[src/rtl/operand_fetch_unit_pkg.sv]
// Shared types for the operand fetch unit: beat layout, FSM states, beat width.
package bitfuscnn_pkg;

  localparam int unsigned OFU_DATA_W  = 8;
  localparam int unsigned OFU_INDEX_W = 16;
  localparam int unsigned BEAT_W      = 2 * (OFU_DATA_W + OFU_INDEX_W);

  // Field order mirrors the RAM word: weight sits at the LSB end.
  typedef struct packed {
    logic [OFU_INDEX_W-1:0] act_index;
    logic [OFU_DATA_W-1:0]  act;
    logic [OFU_INDEX_W-1:0] w_index;
    logic [OFU_DATA_W-1:0]  w;
  } operand_beat_t;

  typedef enum logic [1:0] {
    IDLE  = 2'd0,
    RUN   = 2'd1,
    DRAIN = 2'd2
  } ofu_state_e;

endpackage

[src/rtl/operand_fetch_unit_if.sv]
// Beat-in / group-out handshake bundle of the operand fetch unit.
interface operand_fetch_unit_if #(
  parameter int unsigned LANES   = 4,
  parameter int unsigned DATA_W  = 8,
  parameter int unsigned INDEX_W = 16
);
  logic                          beat_valid;
  logic                          beat_ready;
  logic [2*(DATA_W+INDEX_W)-1:0] beat_data;
  logic                          grp_valid;
  logic                          grp_ready;
  logic [LANES*DATA_W-1:0]       grp_weight;
  logic [LANES*DATA_W-1:0]       grp_activation;
  logic [LANES*INDEX_W-1:0]      grp_weight_index;
  logic [LANES*INDEX_W-1:0]      grp_activation_index;
  logic [LANES-1:0]              grp_lane_mask;
  logic                          grp_last;

  modport master (
    output beat_valid, beat_data, grp_ready,
    input  beat_ready, grp_valid, grp_weight, grp_activation,
           grp_weight_index, grp_activation_index, grp_lane_mask, grp_last
  );

  modport slave (
    input  beat_valid, beat_data, grp_ready,
    output beat_ready, grp_valid, grp_weight, grp_activation,
           grp_weight_index, grp_activation_index, grp_lane_mask, grp_last
  );
endinterface

[src/rtl/operand_fetch_unit_group_reg.sv]
// Output holding register for one operand group plus lane-mask/last sideband.
module operand_group_reg #(
  parameter int unsigned LANES   = 4,
  parameter int unsigned DATA_W  = 8,
  parameter int unsigned INDEX_W = 16
) (
  input  logic                     clk,
  input  logic                     reset_n,
  input  logic                     clear,
  input  logic                     load,
  input  logic [LANES*DATA_W-1:0]  ld_weight,
  input  logic [LANES*DATA_W-1:0]  ld_activation,
  input  logic [LANES*INDEX_W-1:0] ld_weight_index,
  input  logic [LANES*INDEX_W-1:0] ld_activation_index,
  input  logic [LANES-1:0]         ld_lane_mask,
  input  logic                     ld_last,
  output logic                     grp_valid,
  input  logic                     grp_ready,
  output logic [LANES*DATA_W-1:0]  grp_weight,
  output logic [LANES*DATA_W-1:0]  grp_activation,
  output logic [LANES*INDEX_W-1:0] grp_weight_index,
  output logic [LANES*INDEX_W-1:0] grp_activation_index,
  output logic [LANES-1:0]         grp_lane_mask,
  output logic                     grp_last
);

  // load is only asserted by the parent when the register is free.
  always_ff @(posedge clk or negedge reset_n) begin
    if (!reset_n) begin
      grp_valid            <= 1'b0;
      grp_weight           <= '0;
      grp_activation       <= '0;
      grp_weight_index     <= '0;
      grp_activation_index <= '0;
      grp_lane_mask        <= '0;
      grp_last             <= 1'b0;
    end else if (clear) begin
      grp_valid            <= 1'b0;
      grp_weight           <= '0;
      grp_activation       <= '0;
      grp_weight_index     <= '0;
      grp_activation_index <= '0;
      grp_lane_mask        <= '0;
      grp_last             <= 1'b0;
    end else if (load) begin
      grp_valid            <= 1'b1;
      grp_weight           <= ld_weight;
      grp_activation       <= ld_activation;
      grp_weight_index     <= ld_weight_index;
      grp_activation_index <= ld_activation_index;
      grp_lane_mask        <= ld_lane_mask;
      grp_last             <= ld_last;
    end else if (grp_ready) begin
      grp_valid <= 1'b0;
    end
  end

endmodule

[src/rtl/operand_fetch_unit.sv]
// Packs serial operand beats into LANES-wide groups with valid/ready back-pressure.
// Optional macro OPERAND_ZERO_SKIP_EN: drop beats whose weight or activation is zero.
module operand_fetch_unit
  import bitfuscnn_pkg::*;
#(
  parameter int unsigned LANES   = 4,
  parameter int unsigned DATA_W  = 8,
  parameter int unsigned INDEX_W = 16,
  parameter int unsigned CNT_W   = 16
) (
  input  logic             clk,
  input  logic             reset_n,
  input  logic             start,
  input  logic             flush,
  input  logic [CNT_W-1:0] num_beats,
  operand_fetch_unit_if.slave bus,
  output logic             busy,
  output logic             done
);

  localparam int unsigned FC_W = $clog2(LANES) + 1;

  ofu_state_e state_q, state_d;

  logic [CNT_W-1:0]         num_q, beat_cnt;
  logic [CNT_W:0]           beat_inc;
  logic [FC_W-1:0]          fill_cnt, fill_inc;
  logic [LANES*DATA_W-1:0]  fill_w, fill_a, nf_w, nf_a;
  logic [LANES*INDEX_W-1:0] fill_wi, fill_ai, nf_wi, nf_ai;
  logic [LANES-1:0]         fill_mask, nf_mask;
  logic                     closed, fill_last, done_q;
  logic                     accept, is_final, store, close_now, out_free, load, ld_last, last_hs;
  logic [DATA_W-1:0]        b_w, b_a;
  logic [INDEX_W-1:0]       b_wi, b_ai;

  assign b_w  = bus.beat_data[0 +: DATA_W];
  assign b_wi = bus.beat_data[DATA_W +: INDEX_W];
  assign b_a  = bus.beat_data[DATA_W+INDEX_W +: DATA_W];
  assign b_ai = bus.beat_data[2*DATA_W+INDEX_W +: INDEX_W];

  // closed: fill buffer holds a finished group waiting for the output register.
  assign bus.beat_ready = (state_q == RUN) && !closed &&
                          (fill_cnt < FC_W'(LANES)) && (beat_cnt < num_q);
  assign accept   = bus.beat_valid && bus.beat_ready;
  assign beat_inc = {1'b0, beat_cnt} + {{CNT_W{1'b0}}, 1'b1};
  assign is_final = (beat_inc == {1'b0, num_q});

`ifdef OPERAND_ZERO_SKIP_EN
  assign store = (b_w != '0) && (b_a != '0);
`else
  assign store = 1'b1;
`endif

  assign fill_inc  = fill_cnt + {{(FC_W-1){1'b0}}, store};
  assign close_now = accept && ((fill_inc == FC_W'(LANES)) || is_final);
  assign out_free  = !bus.grp_valid || bus.grp_ready;
  assign load      = out_free && (closed || close_now);
  assign ld_last   = closed ? fill_last : is_final;
  assign last_hs   = bus.grp_valid && bus.grp_ready && bus.grp_last;

  // Fill buffer with the incoming beat merged into its lane.
  always_comb begin
    nf_w    = fill_w;
    nf_a    = fill_a;
    nf_wi   = fill_wi;
    nf_ai   = fill_ai;
    nf_mask = fill_mask;
    for (int unsigned i = 0; i < LANES; i++) begin
      if (accept && store && (fill_cnt == FC_W'(i))) begin
        nf_w[i*DATA_W +: DATA_W]   = b_w;
        nf_a[i*DATA_W +: DATA_W]   = b_a;
        nf_wi[i*INDEX_W +: INDEX_W] = b_wi;
        nf_ai[i*INDEX_W +: INDEX_W] = b_ai;
        nf_mask[i]                  = 1'b1;
      end
    end
  end

  always_comb begin
    state_d = state_q;
    case (state_q)
      IDLE:    if (start && (num_beats != '0)) state_d = RUN;
      RUN:     if (accept && is_final)         state_d = DRAIN;
      DRAIN:   if (last_hs)                    state_d = IDLE;
      default: state_d = IDLE;
    endcase
    if (flush) state_d = IDLE;
  end

  always_ff @(posedge clk or negedge reset_n) begin
    if (!reset_n) state_q <= IDLE;
    else          state_q <= state_d;
  end

  always_ff @(posedge clk or negedge reset_n) begin
    if (!reset_n) begin
      num_q     <= '0;
      beat_cnt  <= '0;
      fill_cnt  <= '0;
      fill_w    <= '0;
      fill_a    <= '0;
      fill_wi   <= '0;
      fill_ai   <= '0;
      fill_mask <= '0;
      closed    <= 1'b0;
      fill_last <= 1'b0;
      done_q    <= 1'b0;
    end else if (flush) begin
      num_q     <= '0;
      beat_cnt  <= '0;
      fill_cnt  <= '0;
      fill_w    <= '0;
      fill_a    <= '0;
      fill_wi   <= '0;
      fill_ai   <= '0;
      fill_mask <= '0;
      closed    <= 1'b0;
      fill_last <= 1'b0;
      done_q    <= 1'b0;
    end else begin
      done_q <= ((state_q == IDLE) && start && (num_beats == '0)) ||
                ((state_q == DRAIN) && last_hs);
      if ((state_q == IDLE) && start) begin
        num_q     <= num_beats;
        beat_cnt  <= '0;
        fill_cnt  <= '0;
        fill_w    <= '0;
        fill_a    <= '0;
        fill_wi   <= '0;
        fill_ai   <= '0;
        fill_mask <= '0;
        closed    <= 1'b0;
        fill_last <= 1'b0;
      end else if (accept) begin
        beat_cnt <= beat_inc[CNT_W-1:0];
        if (close_now && out_free) begin
          fill_cnt  <= '0;
          fill_w    <= '0;
          fill_a    <= '0;
          fill_wi   <= '0;
          fill_ai   <= '0;
          fill_mask <= '0;
        end else begin
          fill_cnt  <= fill_inc;
          fill_w    <= nf_w;
          fill_a    <= nf_a;
          fill_wi   <= nf_wi;
          fill_ai   <= nf_ai;
          fill_mask <= nf_mask;
          if (close_now) begin
            closed    <= 1'b1;
            fill_last <= is_final;
          end
        end
      end else if (closed && out_free) begin
        fill_cnt  <= '0;
        fill_w    <= '0;
        fill_a    <= '0;
        fill_wi   <= '0;
        fill_ai   <= '0;
        fill_mask <= '0;
        closed    <= 1'b0;
        fill_last <= 1'b0;
      end
    end
  end

  // While a closed group waits, no beat is accepted, so nf_* equals the fill buffer.
  operand_group_reg #(
    .LANES  (LANES),
    .DATA_W (DATA_W),
    .INDEX_W(INDEX_W)
  ) u_group_reg (
    .clk                 (clk),
    .reset_n             (reset_n),
    .clear               (flush),
    .load                (load),
    .ld_weight           (nf_w),
    .ld_activation       (nf_a),
    .ld_weight_index     (nf_wi),
    .ld_activation_index (nf_ai),
    .ld_lane_mask        (nf_mask),
    .ld_last             (ld_last),
    .grp_valid           (bus.grp_valid),
    .grp_ready           (bus.grp_ready),
    .grp_weight          (bus.grp_weight),
    .grp_activation      (bus.grp_activation),
    .grp_weight_index    (bus.grp_weight_index),
    .grp_activation_index(bus.grp_activation_index),
    .grp_lane_mask       (bus.grp_lane_mask),
    .grp_last            (bus.grp_last)
  );

  assign busy = (state_q != IDLE);
  assign done = done_q;

endmodule

[src/flat_wrapper.sv]
// flat-port wrapper written by rule: the top's interface ports become plain ports
module operand_fetch_unit_flat import bitfuscnn_pkg::*;
#(
  parameter int unsigned LANES   = 4,
  parameter int unsigned DATA_W  = 8,
  parameter int unsigned INDEX_W = 16,
  parameter int unsigned CNT_W   = 16
)
  (clk, reset_n, start, flush, num_beats, busy, done, bus_beat_valid, bus_beat_data, bus_grp_ready, bus_beat_ready, bus_grp_valid, bus_grp_weight, bus_grp_activation, bus_grp_weight_index, bus_grp_activation_index, bus_grp_lane_mask, bus_grp_last);
  operand_fetch_unit_if #(.LANES(LANES), .DATA_W(DATA_W), .INDEX_W(INDEX_W)) bus_i ();
  input  logic clk;
  input  logic reset_n;
  input  logic start;
  input  logic flush;
  input  logic [CNT_W-1:0] num_beats;
  output logic busy;
  output logic done;
  input wire logic [$bits(bus_i.beat_valid)-1:0] bus_beat_valid;
  input wire logic [$bits(bus_i.beat_data)-1:0] bus_beat_data;
  input wire logic [$bits(bus_i.grp_ready)-1:0] bus_grp_ready;
  output wire logic [$bits(bus_i.beat_ready)-1:0] bus_beat_ready;
  output wire logic [$bits(bus_i.grp_valid)-1:0] bus_grp_valid;
  output wire logic [$bits(bus_i.grp_weight)-1:0] bus_grp_weight;
  output wire logic [$bits(bus_i.grp_activation)-1:0] bus_grp_activation;
  output wire logic [$bits(bus_i.grp_weight_index)-1:0] bus_grp_weight_index;
  output wire logic [$bits(bus_i.grp_activation_index)-1:0] bus_grp_activation_index;
  output wire logic [$bits(bus_i.grp_lane_mask)-1:0] bus_grp_lane_mask;
  output wire logic [$bits(bus_i.grp_last)-1:0] bus_grp_last;
  assign bus_i.beat_valid = bus_beat_valid;
  assign bus_i.beat_data = bus_beat_data;
  assign bus_i.grp_ready = bus_grp_ready;
  assign bus_beat_ready = bus_i.beat_ready;
  assign bus_grp_valid = bus_i.grp_valid;
  assign bus_grp_weight = bus_i.grp_weight;
  assign bus_grp_activation = bus_i.grp_activation;
  assign bus_grp_weight_index = bus_i.grp_weight_index;
  assign bus_grp_activation_index = bus_i.grp_activation_index;
  assign bus_grp_lane_mask = bus_i.grp_lane_mask;
  assign bus_grp_last = bus_i.grp_last;
  operand_fetch_unit #(.LANES(LANES), .DATA_W(DATA_W), .INDEX_W(INDEX_W), .CNT_W(CNT_W)) u_core (.clk(clk), .reset_n(reset_n), .start(start), .flush(flush), .num_beats(num_beats), .bus(bus_i), .busy(busy), .done(done));
endmodule
[config.mk]
export PLATFORM = ihp-sg13g2
export DESIGN_NAME = operand_fetch_unit_flat
export DESIGN_NICKNAME = d
export VERILOG_FILES = /design/src/rtl/operand_fetch_unit_pkg.sv /design/src/rtl/operand_fetch_unit_if.sv /design/src/rtl/operand_fetch_unit_group_reg.sv /design/src/rtl/operand_fetch_unit.sv /design/src/flat_wrapper.sv
export SDC_FILE = /design/constraint.sdc
export NUM_CORES = 1
export LEC_CHECK = 0
export ABC_AREA = 1
export BUFFER_PORTS_ARGS = -buffer_cell sg13g2_buf_2
export CAP_MARGIN = 15
export CORE_ASPECT_RATIO = 1.5
export CORE_UTILIZATION = 50
export DETAILED_ROUTE_END_ITERATION = 8
export HOLD_SLACK_MARGIN = 0.03
export PLACE_DENSITY = 0.8
export SETUP_SLACK_MARGIN = 0.4
export SLEW_MARGIN = 15
export SYNTH_ARGS = -nofsm -noshare
export SYNTH_HDL_FRONTEND = slang
export SYNTH_SLANG_ARGS = --single-unit
[constraint.sdc]
create_clock -name clk -period 2.4 [get_ports clk]
set_input_delay 0.36 -clock clk [delete_from_list [all_inputs] [get_ports clk]]
set_output_delay 0.36 -clock clk [all_outputs]
set_load 0.1 [all_outputs]
==> results.json <==
{
  "p_seq_share_pct": 48.9,
  "worstMarginPinSlew_ns": 0.284,
  "grt_max_degree": 9,
  "syn-num-nets": 2580,
  "finalWorstSetupSlack_ns": -0.113,
  "peakVddDrop_mv": 13.0,
  "n_tap_cell": 0,
  "synth_common_cells": "nand2_1, dfrbpq_1, o21ai_1",
  "wire_per_inst_um": 34.6,
  "finalHoldViolations": 0,
  "drive_gt1_share_pct": 23.0,
  "cts_buffers": 64,
  "initial_core_util_pct": 50.4,
  "wl_metal4_um": 12100,
  "crit_path_end_kind": "register",
  "synth.cell_area_um2": 39900,
  "violations": "negative setup slack",
  "clk_pin_slew_ns": 0.03,
  "internal_power_mw": 16.1,
  "place.gp.congestion": 0.546,
  "die_h_um": 381,
  "drv_slew": 0,
  "crit_fanout": 8,
  "cap_viol_max_count": 0,
  "setup_viol": 349,
  "yosysMostFrequentCell": "nand2_1",
  "p_sw_mw": 4.67,
  "portBuffers": 270,
  "insertion_delay_ns": 0.29,
  "fin_worst_skew_ns": 0.00901,
  "ys_warn_count": 1,
  "synth_top_area_share_pct": 53.3,
  "clock.fmax_mhz": 398,
  "grtUsageTotal_pct": 12.9,
  "firstDrtPassIters": 5,
  "root_buffer": "buf_16",
  "vias": 22700,
  "boundaryPins": 271,
  "layout.nets": 3251,
  "drc": 0,
  "antenna_found_initial": 0,
  "synth_cell_types": 30,
  "grt_pass1_vias": 20800,
  "n_antenna_cell": 0,
  "rows": 91,
  "status": "finished, violations left",
  "synth_ff_type": "dfrbpq_1",
  "die_w_um": 266,
  "viasPerCell": 7.13,
  "fillers": 3322,
  "p_clk_share_pct": 29.6,
  "p_per_area_nw_per_um2": 397,
  "drv_fanout": 0,
  "avgSynthCellArea_um2": 15.9,
  "routed-wl-metal3_um": 42800,
  "ctsHoldBuffers": 0,
  "path_class": "register to register",
  "hold-worst-slack_ns": 0.251,
  "required_ns": 2.55,
  "synth_area_leaders": "dfrbpq_1, o21ai_1, nand2_1, nand4_1, a21oi_1",
  "synth_cells": 2510,
  "dp_worst_setup_slack_ns": -0.137,
  "p_leak_nw": 2210,
  "wl_metal2_um": 54900,
  "grt_first_pass_wirelength_um": 154000,
  "rsz0062_at_grt": "true",
  "arrival_ns": 2.67,
  "yosysSeqAreaShare_pct": 53.3,
  "grt.overflow.total": 0,
  "cts_tree": "built",
  "critPathLaunchType": "register",
  "pwr-share-comb_pct": 21.5,
  "drt_iter0_markers": 1992,
  "p_sw_share_pct": 22.5,
  "dp_hpwl_um": 75400,
  "synth_area_leader_cell": "dfrbpq_1",
  "area_growth_pct": 31.2,
  "h-tree-depth": 3,
  "clkSinkCount": 434,
  "slew_headroom_pct": 88.7,
  "min_period_over_period_pct": 105,
  "min_path_type": "input pin to register",
  "die-area_um2": 101000,
  "synth-seq-cells": 434,
  "coreArea_um2": 79300,
  "clockBufferDepth": 3,
  "min_period_ns": 2.51,
  "route.final.wire_length_um": 110000,
  "antenna_left": 0
}
[power by group through the flow]
stage | Combinational [mW] | Sequential (mW) | Clock, mW
floorplan | 1.93 | 10.4 | 0
global placement | 3.00 | 10.2 | 0
detailed placement | 3.09 | 10.2 | 0
CTS | 3.77 | 10.2 | 6.14
global route | 4.69 | 10.2 | 6.41
finish | 4.47 | 10.2 | 6.16
[flip-flops by register name, summed over array words and instances (netlist names), 16 cells and up]
register / cells
u_core.fill_ai: 64
u_core.fill_wi: 64
u_core.u_group_reg.grp_activation_index: 64
u_core.u_group_reg.grp_weight_index: 64
u_core.fill_a: 32
u_core.fill_w: 32
u_core.u_group_reg.grp_activation: 32
u_core.u_group_reg.grp_weight: 32
u_core.beat_cnt: 16
u_core.num_q: 16
[worst paths after layout]
| check | from | end | slack [ns] | cells past startpoint |
|---|---|---|---|---|
| worst max-delay path | u_core.beat_cnt[1]$_DFFE_PN0P_ | u_core.fill_w[2]$_DFFE_PN0P_ | -0.11 | 23 |
| worst max register to register | u_core.beat_cnt[1]$_DFFE_PN0P_ | u_core.fill_w[2]$_DFFE_PN0P_ | -0.11 | 23 |
| worst min-delay path | num_beats[4] | u_core.num_q[4]$_DFFE_PN0P_ | 0.25 | 3 |
| worst min register to register | u_core.u_group_reg.grp_weight_index[15]$_DFFE_PN0P_ | u_core.u_group_reg.grp_weight_index[15]$_DFFE_PN0P_ | 0.29 | 2 |
| max in group asynchronous | reset_n | u_core.fill_cnt[0]$_DFFE_PN0P_ | 1.15 | 5 |
| min in group asynchronous | reset_n | u_core.fill_w[19]$_DFFE_PN0P_ | 0.56 | 2 |
[final cells by class]
class	instances	area, um^2	area share [%]
Clock buffer	66	2990	5.72
Inverter	184	1020	1.94
Multi-Input combinational cell	1655	15300	29.2
Sequential cell	434	21300	40.6
Timing Repair Buffer	842	11800	22.5
[cells in the final DEF, fill, tap and decap left out, types with 6 or more instances in the layout]
| cell | count |
|---|---|
| buf_16 | 176 |
| nor4_1 | 6 |
| a21oi_2 | 6 |
| buf_2 | 319 |
| nand2_1 | 382 |
| nand2b_1 | 87 |
| buf_8 | 49 |
| a22oi_1 | 8 |
| nand3_1 | 107 |
| a21oi_1 | 202 |
| nand2b_2 | 40 |
| nor2_1 | 36 |
| o21ai_1 | 416 |
| buf_4 | 16 |
| nand4_1 | 203 |
| buf_1 | 348 |
| xnor2_1 | 19 |
| nor2b_1 | 6 |
| nand2_2 | 105 |
| nor3_2 | 7 |
| nor3_1 | 11 |
| inv_1 | 180 |
| dfrbpq_1 | 431 |
[layer usage]
layer / part of all wire, % / vias up / global-route usage (%)
Metal2: 50 / 10800 / 33.4
Metal3: 39 / 1625 / 18.0
Metal5: 0.18 / - / 0
Metal4: 11 / 31 / 1.70
Metal1: - / 10200 / -
[what timing repair did]
item / in CTS / in global routing
gates cloned: 0 / 0
endpoints found under the setup margin: 416 / 416
setup buffers: 46 / 24
pin swaps: 48 / 74
resized for setup: 267 / 190
[metrics by stage]
stage | TNS (ns) | std cells | total power [mW] | util, % | area [um^2]
after global placement | -3.20 | 3043 | 13.2 | 55.8 | 44200
final | -11.84 | 3181 | 20.8 | 66.1 | 52400
after CTS | 0 | 3157 | 20.1 | 63.2 | 50100
after floorplan | 0 | 2510 | 12.3 | - | 40100
after global routing | -61.13 | 3181 | 21.3 | 66.1 | 52400
after detailed placement | -27.29 | 3045 | 13.3 | 55.8 | 44200
[critical path, stage by stage, from the launching register on]
cell,delay [ns]
dfrbpq_2,0.19
nand2_2,0.06
nor3_2,0.10
nand4_1,0.17
buf_4,0.13
nor3_2,0.12
buf_1,0.10
nand4_1,0.16
nand2_1,0.10
nor2_1,0.07
nor3_2,0.14
nand2_2,0.08
nor2_2,0.08
nand3_1,0.13
nand2_2,0.06
nand2_2,0.08
buf_8,0.11
buf_16,0.08
buf_16,0.08
buf_16,0.07
buf_16,0.07
buf_16,0.07
nand3_1,0.05
o21ai_1,0.08
[logic make-up after synthesis]
group | count (synthesis) | synth area share, %
AND/OR/NAND/NOR | 999 | 21.9
AO/OA/AOI/OAI | 635 | 14.5
flip-flops | 434 | 53.3
buffers and inverters | 421 | 9.52
XOR/XNOR | 21 | 0.764
Power figures use the tool's default switching activity.
